### config.mk
export PLATFORM = asap7
export DESIGN_NAME = sync_fifo_param
export DESIGN_NICKNAME = d
export VERILOG_FILES = /design/src/rtl/fifo_pkg.sv /design/src/rtl/fifo_mem.sv /design/src/rtl/sync_fifo_param.sv
export SDC_FILE = /design/constraint.sdc
export NUM_CORES = 1
export LEC_CHECK = 0
export ABC_AREA = 1
export BUFFER_PORTS_ARGS = -buffer_cell BUFx2_ASAP7_75t_R
export CORE_MARGIN = 1.5
export CORE_UTILIZATION = 52
export CORNER = TC
export DETAILED_ROUTE_END_ITERATION = 8
export MAX_ROUTING_LAYER = M5
export PLACE_DENSITY = 0.82
export SYNTH_ARGS = -nofsm -noshare
export SYNTH_HDL_FRONTEND = slang
export SYNTH_HIERARCHICAL = 1
export SYNTH_MINIMUM_KEEP_SIZE = 0
export SYNTH_SLANG_ARGS = --single-unit
### constraint.sdc
# times in ps, capacitances in fF
create_clock -name clock -period 680 [get_ports clock]
set_input_delay 34 -clock clock [delete_from_list [all_inputs] [get_ports clock]]
set_output_delay 34 -clock clock [all_outputs]
set_load 1 [all_outputs]
### src/rtl/fifo_pkg.sv
// Shared definitions for the parametrised single-clock FIFO family.
package fifo_pkg;

    typedef enum logic {
        FIFO_STD  = 1'b0,
        FIFO_FWFT = 1'b1
    } fifo_mode_e;

    localparam int FIFO_DEF_WIDTH = 8;
    localparam int FIFO_DEF_DEPTH = 8;

endpackage

### src/rtl/fifo_mem.sv
// DEPTH x WIDTH flop-based storage: one synchronous write port, one asynchronous read port.
module fifo_mem
    import fifo_pkg::*;
#(
    parameter int WIDTH = FIFO_DEF_WIDTH,
    parameter int DEPTH = FIFO_DEF_DEPTH,
    parameter int AW    = $clog2(DEPTH)
) (
    input  logic             clock,
    input  logic             we,
    input  logic [AW-1:0]    waddr,
    input  logic [WIDTH-1:0] wdata,
    input  logic [AW-1:0]    raddr,
    output logic [WIDTH-1:0] rdata
);

    logic [WIDTH-1:0] mem [DEPTH];

    // Contents are deliberately left unreset; occupancy tracking guards every read.
    always_ff @(posedge clock) begin
        if (we) begin
            mem[waddr] <= wdata;
        end
    end

    assign rdata = mem[raddr];

endmodule

### src/rtl/sync_fifo_param.sv
// Single-clock parametrised FIFO with fill count, almost flags, sticky error flags and
// selectable standard / first-word-fall-through read mode.
module sync_fifo_param
    import fifo_pkg::*;
#(
    parameter int WIDTH     = FIFO_DEF_WIDTH,
    parameter int DEPTH     = FIFO_DEF_DEPTH,
    parameter int AFULL_TH  = 6,
    parameter int AEMPTY_TH = 1,
    parameter int FWFT      = 0
) (
    input  logic                     clock,
    input  logic                     reset,
    input  logic                     flush,
    input  logic                     push,
    input  logic [WIDTH-1:0]         dataIn,
    input  logic                     pop,
    output logic [WIDTH-1:0]         dataOut,
    output logic                     full,
    output logic                     empty,
    output logic                     almost_full,
    output logic                     almost_empty,
    output logic [$clog2(DEPTH):0]   count,
    output logic                     overflow,
    output logic                     underflow
);

    localparam int AW = $clog2(DEPTH);
    localparam int PW = AW + 1;
    localparam fifo_mode_e MODE = (FWFT != 0) ? FIFO_FWFT : FIFO_STD;
    localparam logic [PW-1:0] DEPTH_C  = PW'(DEPTH);
    localparam logic [PW-1:0] AFULL_C  = PW'(AFULL_TH);
    localparam logic [PW-1:0] AEMPTY_C = PW'(AEMPTY_TH);

    logic [PW-1:0]    wr_ptr, rd_ptr;
    logic [PW-1:0]    wr_ptr_next, rd_ptr_next, count_next;
    logic             overflow_next, underflow_next;
    logic             wr_ok, rd_ok, mem_we;
    logic [WIDTH-1:0] rd_data;

    assign rd_ok  = pop & ~empty;
    assign wr_ok  = push & (~full | rd_ok);
    assign mem_we = wr_ok & ~flush;

    always_comb begin
        wr_ptr_next    = wr_ptr;
        rd_ptr_next    = rd_ptr;
        count_next     = count;
        overflow_next  = overflow;
        underflow_next = underflow;
        if (flush) begin
            wr_ptr_next    = '0;
            rd_ptr_next    = '0;
            count_next     = '0;
            overflow_next  = 1'b0;
            underflow_next = 1'b0;
        end else begin
            if (wr_ok) wr_ptr_next = wr_ptr + 1'b1;
            if (rd_ok) rd_ptr_next = rd_ptr + 1'b1;
            count_next     = count + PW'(wr_ok) - PW'(rd_ok);
            overflow_next  = overflow  | (push & ~wr_ok);
            underflow_next = underflow | (pop  & ~rd_ok);
        end
    end

    // Flags are registered from count_next so no input reaches them combinationally.
    always_ff @(posedge clock or negedge reset) begin
        if (!reset) begin
            wr_ptr       <= '0;
            rd_ptr       <= '0;
            count        <= '0;
            full         <= 1'b0;
            empty        <= 1'b1;
            almost_full  <= 1'b0;
            almost_empty <= 1'b1;
            overflow     <= 1'b0;
            underflow    <= 1'b0;
        end else begin
            wr_ptr       <= wr_ptr_next;
            rd_ptr       <= rd_ptr_next;
            count        <= count_next;
            full         <= (count_next == DEPTH_C);
            empty        <= (count_next == '0);
            almost_full  <= (count_next >= AFULL_C);
            almost_empty <= (count_next <= AEMPTY_C);
            overflow     <= overflow_next;
            underflow    <= underflow_next;
        end
    end

    fifo_mem #(
        .WIDTH (WIDTH),
        .DEPTH (DEPTH),
        .AW    (AW)
    ) u_mem (
        .clock (clock),
        .we    (mem_we),
        .waddr (wr_ptr[AW-1:0]),
        .wdata (dataIn),
        .raddr (rd_ptr[AW-1:0]),
        .rdata (rd_data)
    );

    generate
        if (MODE == FIFO_FWFT) begin : g_fwft
            assign dataOut = empty ? '0 : rd_data;
        end else begin : g_std
            logic [WIDTH-1:0] dout_q;
            // Flush has priority, so a pop in a flush cycle leaves the output word untouched.
            always_ff @(posedge clock or negedge reset) begin
                if (!reset) begin
                    dout_q <= '0;
                end else if (rd_ok && !flush) begin
                    dout_q <= rd_data;
                end
            end
            assign dataOut = dout_q;
        end
    endgenerate

endmodule

; ---- Yosys cells after proc, flatten, opt, wreduce, memory -nomap -nowiden
; Memory sizes are Yosys's and may differ from the RTL's. A register that Yosys moved wholly into a read port is not among the register bits.
; Index checks and enable logic that the tools add are counted.
; W data, S select, Z words.
[op_classes]
n_lt_le_gt_ge = 2
mux = 9
n_addsub = 4
eq_ne = 1
bitwise_logic = 13
n_reduce_logical = 6
[ops]
columns = op, count
row1 = $mux W4, 5
row2 = $add A4 B1 Y4 const B, 2
row3 = $and A1 B1 Y1, 5
row4 = $not A1 Y1, 5
row5 = $add A4 B1 Y4, 1
row6 = $eq A4 B4 Y1 const B, 1
row7 = $ge A4 B3 Y1 const B, 1
row8 = $le A4 B1 Y1 const B, 1
row9 = $logic_not A4 Y1, 1
row10 = $mux W1, 4
row11 = $reduce_bool A2 Y1, 2
row12 = $sub A4 B1 Y4, 1
row13 = $or A1 B1 Y1, 3
row14 = $logic_not A1 Y1, 2
row15 = $logic_and A1 B1 Y1, 1
[word_totals]
mem_bits_rw = 64
wordCells = 45
output_inout_bits = 18
inputBits = 13
regBits = 18
mem_count = 1
[memory_table]
columns = name, depth, width, read_ports, rd_ports_with_merged_regs, wr, line
row1 = u_mem.mem, 8, 8, 1, 1, 1, fifo_mem.sv:17  ; logic [WIDTH-1:0] mem [DEPTH];

; ---- Depth between registers and ports, before layout
; Gate-level depths: netlist of run 1.
[depth]
ltp_word = 8
ltp_mapped = 9
mapped_depth_nobuf = 9

; ---- Modules after synthesis
; The synthesis of run 1 kept the hierarchy.
[modules_own_cells]
columns = mod, seq_area_each_um2, instances, area_each_um2, cells_per_inst
row1 = fifo_mem, 18.662, 1, 48.304, 390
row2 = sync_fifo_param, 9.098, 1, 19.071, 140

; ---- Worst setup path before layout of run 1
; Ideal clock, no wire load.
[synth_path]
path_type = register to register
startpoint = register empty
endpoint = register full
stages_incl_launch_ff = 9
path_buffers = 0
t_arrival_ps = 301.1
setup_slack_ps = 351.8
setup_time_ps = 27.1
t_required_ps = 652.9
period_less_slack_ps = 328.2
path_cell_list = DFFASRHQNx1 > NAND2x2 > NAND3x2 > AOI21x1 > FAx1 > NOR2x1 > AOI21x1 > OAI21x1 > NOR3x1
[synth_via]
elab_chain_len = 8
[synth_lines]
columns = item, line
row1 = "start, declared", sync_fifo_param.sv:20  ; output logic empty,
row2 = "start signal, assigned", sync_fifo_param.sv:83  ; empty <= (count_next == '0);
row3 = $not A1 Y1 *, sync_fifo_param.sv:41  ; assign rd_ok = pop & ~empty;
row4 = $and A1 B1 Y1 *, sync_fifo_param.sv:41
row5 = $or A1 B1 Y1, sync_fifo_param.sv:42  ; assign wr_ok = push & (~full | rd_ok);
row6 = $and A1 B1 Y1, sync_fifo_param.sv:42
row7 = $add A4 B1 Y4, sync_fifo_param.sv:60  ; count_next = count + PW'(wr_ok) - PW'(rd_ok);
row8 = $sub A4 B1 Y4 *, sync_fifo_param.sv:60
row9 = $mux W4 *, sync_fifo_param.sv:51  ; if (flush) begin
row10 = named net count_next[1], sync_fifo_param.sv:36  ; logic [PW-1:0] wr_ptr_next, rd_ptr_next, count_next;
row11 = $eq A4 B4 Y1 *, sync_fifo_param.sv:82  ; full <= (count_next == DEPTH_C);
row12 = "end signal, assigned", sync_fifo_param.sv:82
row13 = "end, declared", sync_fifo_param.sv:19  ; output logic full,
; Mark *: on every way through the listed nets, which the timed path passes. The rest lies on a longest branch.
; A chain may end at the register's enable or synchronous reset.

==> qor.txt, run 1 <==
outcome: finished clean
post-DR vias/cell: 6.35
final core occ: 0.586
internal power: 0.366 mW
Yosys top cell area share: 0.277
crit path max fanout: 39
WS Path Type: flip-flop to flip-flop
gate count after technology mapping: 530
Clock H-tree levels: 3
Crit path required time: 730 ps
DP HPWL: 798 um
crit end category: flip-flop
Final Slew Violations: 0
die height: 14.4 um
Logic pwr share: 0.411
routed wire length per instance: 1.70 um
wl on M2: 509 um
number of global-route vias before repair: 3901
switch share: 0.365
leading cell type in the layout, fill and taps excluded: INVx1
Iter 0 DRT Violations: 94
worst vdd ir: 2630 uV
min Tclk post-route: 353 ps
Clk pwr share: 0.156
DRC viols: 0
Static Leakage: 58.9 nW
Arr. time, crit path: 402 ps
share of layout cells above drive strength 1: 0.275
synth warn: 33
All-Layer GR Usage: 0.0895
synthesized flop and latch total: 88
total grt overflow: 0
final hold vios: 0
Synth area leaders: DFFHQNx1 28%, DFFASRHQNx1 14%, NOR2x1 8.6%
post-synth top area cell: DFFHQNx1
Core Footprint: 126 sq um
area grow syn2layout: 9.15%
skew final: 4.49 ps
clock slew seen by the registers of the worst setup and hold paths: 28 ps
Rows: 41
Setup crit start kind: flip-flop
Routed WL: 1150 um
die area: 207 sq um
Tcrit/Tclk final: 0.519
sequential power share: 0.433
Clk Latency, worst-skew pair: 65 ps
Seq/Total Area, Yosys: 0.412
largest net degree at the start of global routing: 40
Final ANT Viol Nets: 0
DR WL M3: 534 um
Post-Syn Area: 67.4 sq um
switching pwr: 0.210 mW
P per Cell Area: 7830 nW/um^2
final setup fails: 0
Avg Synthesized Cell Area: 0.127 sq um
IO Pins: 31
CTS buffer count: 9
worst-margin pin slew: 210 ps
Max-cap violations: 0
drt pass-1 iters: 4
M4 wire length: 81 um
die width: 14.4 um
Yosys cell types: 32
n_diodes: 0
CTS tree: built
RSZ-0062 raised after global routing: false
most frequent cells in the layout: 73 x INVx1, 66 x NOR2x1, 64 x DFFHQNx1, 63 x NAND2x1, 45 x BUFx2
# nets final: 601
port bufs: 30
clock tree root driver cell: BUFx4
vias: 4280
CTS max path bufs: 2
fmax: 2830 MHz
RD Place Congestion: 0.542
worst relative slew slack: 0.344
min-delay worst type: input port to flip-flop
placed cells: 645
wire length of the first global-routing pass: 1860 um
clk sink count: 88
final cell count without fillers: 674
post-route setup TNS: 0 ps
Initial Util: 0.537
## what timing repair did
item,CTS,global route
gates resized for setup,0,0
endpoints found under the hold margin,56,0
setup buffers,0,0
hold buffers,13,0
## final cells by class
cell class                 count  area [sq um]
tap                           82          2.39
clock inverter                 4         0.365
sequential                    88          27.8
inverter                      80          3.62
timing repair buffer          44          3.22
tie                           24          1.05
fill                         669          52.0
clock buffer                  12          1.27
multi-input combinational    340          33.9
## state kept, by name, indices dropped and copies added, names as in the netlist, 3 cells and up
name and flops:
rd_ptr 3, u_mem/mem 64, wr_ptr 3, dataOut 8
count 4
## power groups by stage
| stage | registers [mW] | logic, mW | clock network (mW) |
|---|---|---|---|
| after floorplan | 0.251 | 0.206 | 0 |
| after global placement | 0.255 | 0.232 | 0 |
| after detailed placement | 0.256 | 0.236 | 0 |
| after CTS | 0.249 | 0.238 | 0.0906 |
| after global routing | 0.252 | 0.250 | 0.0952 |
| final | 0.249 | 0.237 | 0.0899 |
## cell families (layout without fill, tap and decap cells)
kind of cell / count (synthesis) / after routing / synth area share
AOI/OAI and AO/OA: 146 / 146 / 0.228
other: 1 / 24 / 0.000649
and+or+nand+nor: 191 / 191 / 0.267
buffers and inverters: 101 / 140 / 0.0846
DFF: 88 / 88 / 0.412
xor gates and xnor gates: 2 / 2 / 0.00476
adders and majority gates: 1 / 1 / 0.00303
## cells in the mapped netlist, drive strengths merged
cell,instances
INV,80
NAND2,73
NOR2,71
DFFHQN,64
AO21,46
OAI21,40
OA21,34
DFFASRHQN,24
AOI21,23
AND2,22
BUF,21
OR2,16
AND3,5
AO32,2
OR3,2
AOI211,1
FA,1
NAND3,1
NOR3,1
TIEHI,1
XNOR2,1
XOR2,1
## worst max-delay path, cell delays in order (launching register included)
cell and delay [ps]:
DFFASRHQNx1 80, INVx2 85, BUFx3 73, OAI21x1 18, NOR2x1 19, OAI21x1 12, NAND2x1 19, AO21x1 20
## metrics by stage
stage	instance area (sq um)	hold WS [ps]	setup WS, ps	total power, mW
finish	73.5	11.2	327	0.576
global route	73.5	7.26	314	0.596
CTS	73.5	9.32	331	0.578
detailed placement	71.0	55.8	330	0.491
global placement	71.0	57.3	331	0.487
floorplan	68.4	7.33	352	0.457
## final timing paths
| check | cells past startpoint | slack (ps) | startpoint | endpoint |
|---|---|---|---|---|
| hold / removal | 3 | 11 | dataIn[7] | u_mem/mem[2][7]$_DFFE_PP_ |
| setup / recovery | 7 | 327 | rd_ptr[0]$_DFFE_PN0P_ | dataOut[1]$_DFFE_PN0P_ |
| max in group asynchronous | 5 | 584 | reset | rd_ptr[2]$_DFFE_PN0P_ |
| min in group asynchronous | 4 | 16 | reset | underflow$_DFF_PN0_ |
| hold reg to reg | 2 | 64 | u_mem/mem[5][6]$_DFFE_PP_ | u_mem/mem[5][6]$_DFFE_PP_ |
| setup reg to reg | 7 | 327 | rd_ptr[0]$_DFFE_PN0P_ | dataOut[1]$_DFFE_PN0P_ |
## per-layer routing
layer | part of all wire | global-route usage | vias to the layer above
M5 | 0.018 | 0.0207 | 0
M7 | 0 | - | -
M3 | 0.47 | 0.128 | 170
M1 | - | - | 1738
M4 | 0.071 | 0.0155 | 24
M2 | 0.44 | 0.171 | 2348
M6 | 0 | - | 0
Power figures use the tool's default switching activity.
==> run 2, diff against run 1 <==
ABC_AREA = 0   (was 1)
clock period = 343 ps   (was 680 ps; I/O delays follow)
==> qor.txt, run 2 <==
clock tree root driver cell: BUFx4
simple-gate share of the synthesized area: 0.230
wire length of the first global-routing pass: 1730 um
Compound-Gate Fraction of Synth Area: 0.187
die height: 13.8 um
Synth area leaders: DFFHQNx1 31%, DFFASRHQNx1 15%, NAND2x1 8.7%
post-synth top area cell: DFFHQNx1
critical path's slowest cell: DFFASRHQNx1
fmax: 2990 MHz
die area: 191 sq um
post_cts resized: 0
largest net degree at the start of global routing: 35
Yosys cell types: 29
min-delay worst type: input port to flip-flop
RD Place Congestion: 0.559
routed wire length per instance: 1.70 um
crit end category: flip-flop
CP top delay family: compound AO/OA/AOI/OAI gates
Synth Flop Type: DFFHQNx1
worst relative slew slack: 0.660
CTS tree: built
Core Footprint: 114 sq um
gate count after technology mapping: 455
Final ANT Viol Nets: 0
P per Cell Area: 15200 nW/um^2
max reg flops: 64
total grt overflow: 0
count leader, synth: DFFHQNx1
WS Path Type: flip-flop to flip-flop
worst hold slack: 7.53 ps
Yosys top cell area share: 0.306
Max-cap violations: 0
post-DR vias/cell: 6.37
largest reg by FF count: u_mem/mem
drt pass-1 iters: 4
final hold vios: 0
worst-path cell chain: AND2x4 > NAND2x1 > OA21x2 > NOR2x1 > FAx1 > XNOR2x2 > XNOR2x2 > AO21x1 > OA211x2
Seq/Total Area, Yosys: 0.455
clock slew seen by the registers of the worst setup and hold paths: 29 ps
number of global-route vias before repair: 3685
All-Layer GR Usage: 0.0888
Power, Total: 1.04 mW
clk sink count: 88
Routed WL: 1060 um
Clock H-tree levels: 3
most frequent cells in the layout: 64 x DFFHQNx1, 61 x NAND2x1, 60 x INVx1, 60 x BUFx2, 54 x NOR2x1
port bufs: 30
DP HPWL: 712 um
XOR/XNOR Fraction of Synth Area: 0.0158
CP bufs+invs: 0
IO Pins: 31
synth cell count leaders: 64 x DFFHQNx1, 61 x INVx1, 61 x NAND2x1, 54 x NOR2x1, 51 x AO21x1
synth warn: 33
leading cell type in the layout, fill and taps excluded: DFFHQNx1
fraction of registers with async set/reset: 0.273
RSZ-0062 raised after global routing: false
Iter 0 DRT Violations: 140
area grow syn2layout: 12.2%
share of layout cells above drive strength 1: 0.324
crit path max fanout: 5
Initial Util: 0.537
min Tclk post-route: 335 ps
n_diodes: 0
post-route setup TNS: 0 ps
CTS max path bufs: 2
die width: 13.8 um
Rows: 39
Setup crit start kind: flip-flop
# nets final: 553
CP max stage delay: 74 ps
Fill cells: 553
worst vdd ir: 7480 uV
CTS buffer count: 9
Tcrit/Tclk final: 0.976
worst-margin pin slew: 109 ps
vias: 3961
final setup fails: 0
synthesized flop and latch total: 88
Avg Synthesized Cell Area: 0.134 sq um
Multi-input gate area: 26.6 sq um
Clk Latency, worst-skew pair: 66 ps
Register Area: 27.8 sq um
crit-path most repeated cell: XNOR2x2
outcome: finished clean
Crit path required time: 391 ps
Post-Syn Area: 61.0 sq um
Static Leakage: 56.3 nW
Final Slew Violations: 0
DRC viols: 0
adder-cell area share of the yosys netlist: 0.00335
largest family of logic cells by synthesized area: simple AND/OR/NAND/NOR gates
Arr. time, crit path: 383 ps
skew final: 4.61 ps
run 2: cell types whose count changed after synthesis, sizes merged, moves of 15 or more:
cell and delta:
NOR2 -17, INV -15, OA211 +34, OAI21 -39
AOI21 -23, OR2 -15
run 2: layout make-up:
type / instances / area share
clock buffer: 12 / 0.0226
clock inverter: 4 / 0.00596
inverter: 65 / 0.0430
multi-input combinational: 276 / 0.388
sequential: 88 / 0.406
tap: 78 / 0.0332
tie: 24 / 0.0153
timing repair buffer: 75 / 0.0858
run 2: path summary, 6_finish.rpt:
check,cells past startpoint,slack (ps),from,to
max,9,8,empty$_DFF_PN1_,full$_DFF_PN0_
min,4,8,dataIn[2],u_mem/mem[1][2]$_DFFE_PP_
max reg2reg,9,8,empty$_DFF_PN1_,full$_DFF_PN0_
min reg2reg,2,65,u_mem/mem[6][2]$_DFFE_PP_,u_mem/mem[6][2]$_DFFE_PP_
max in group asynchronous,4,277,reset,empty$_DFF_PN1_
min in group asynchronous,4,8,reset,count[3]$_DFF_PN0_
run 2: logic make-up after synthesis:
| group | Yosys count |
|---|---|
| buffers and inverters | 90 |
| XOR/XNOR | 6 |
| AND/OR/NAND/NOR | 155 |
| adder cells (fa/ha/maj) | 1 |
| AO/OA/AOI/OAI | 114 |
| other | 1 |
| flip-flops | 88 |
run 2: what timing repair did:
item / in CTS / in global routing
hold endpoints to repair: 95 / 6
setup buffers: 0 / 0
hold buffers: 28 / 1
run 2: per-layer routing:
layer,routed length (um),GRT usage
M2,457,0.163
M6,0,-
M5,16,0.0153
M7,0,-
M3,498,0.131
M4,82,0.0231
run 2: power by group:
| group | switching (mW) | internal [mW] |
|---|---|---|
| clock network | 0.113 | 0.0917 |
| logic | 0.158 | 0.193 |
| registers | 0.0635 | 0.422 |
run 2: per-stage QoR:
stage	utilization	setup slack [ps]	cell area [sq um]	std cells
floorplan	-	19.3	62.0	478
global placement	0.566	19.6	64.4	577
detailed placement	0.566	15.5	64.4	577
CTS	0.601	10.6	68.4	621
global route	0.602	2.18	68.5	622
finish	0.602	8.20	68.5	622
run 2: worst register-to-register path: cells and delay by family, from the launching register on:
| family | cells | stage delay [ps] |
|---|---|---|
| AND/OR/NAND/NOR | 3 | 59 |
| XOR/XNOR | 2 | 76 |
| flip-flops | 1 | 74 |
| adder cells (fa/ha/maj) | 1 | 28 |
| AO/OA/AOI/OAI | 3 | 81 |
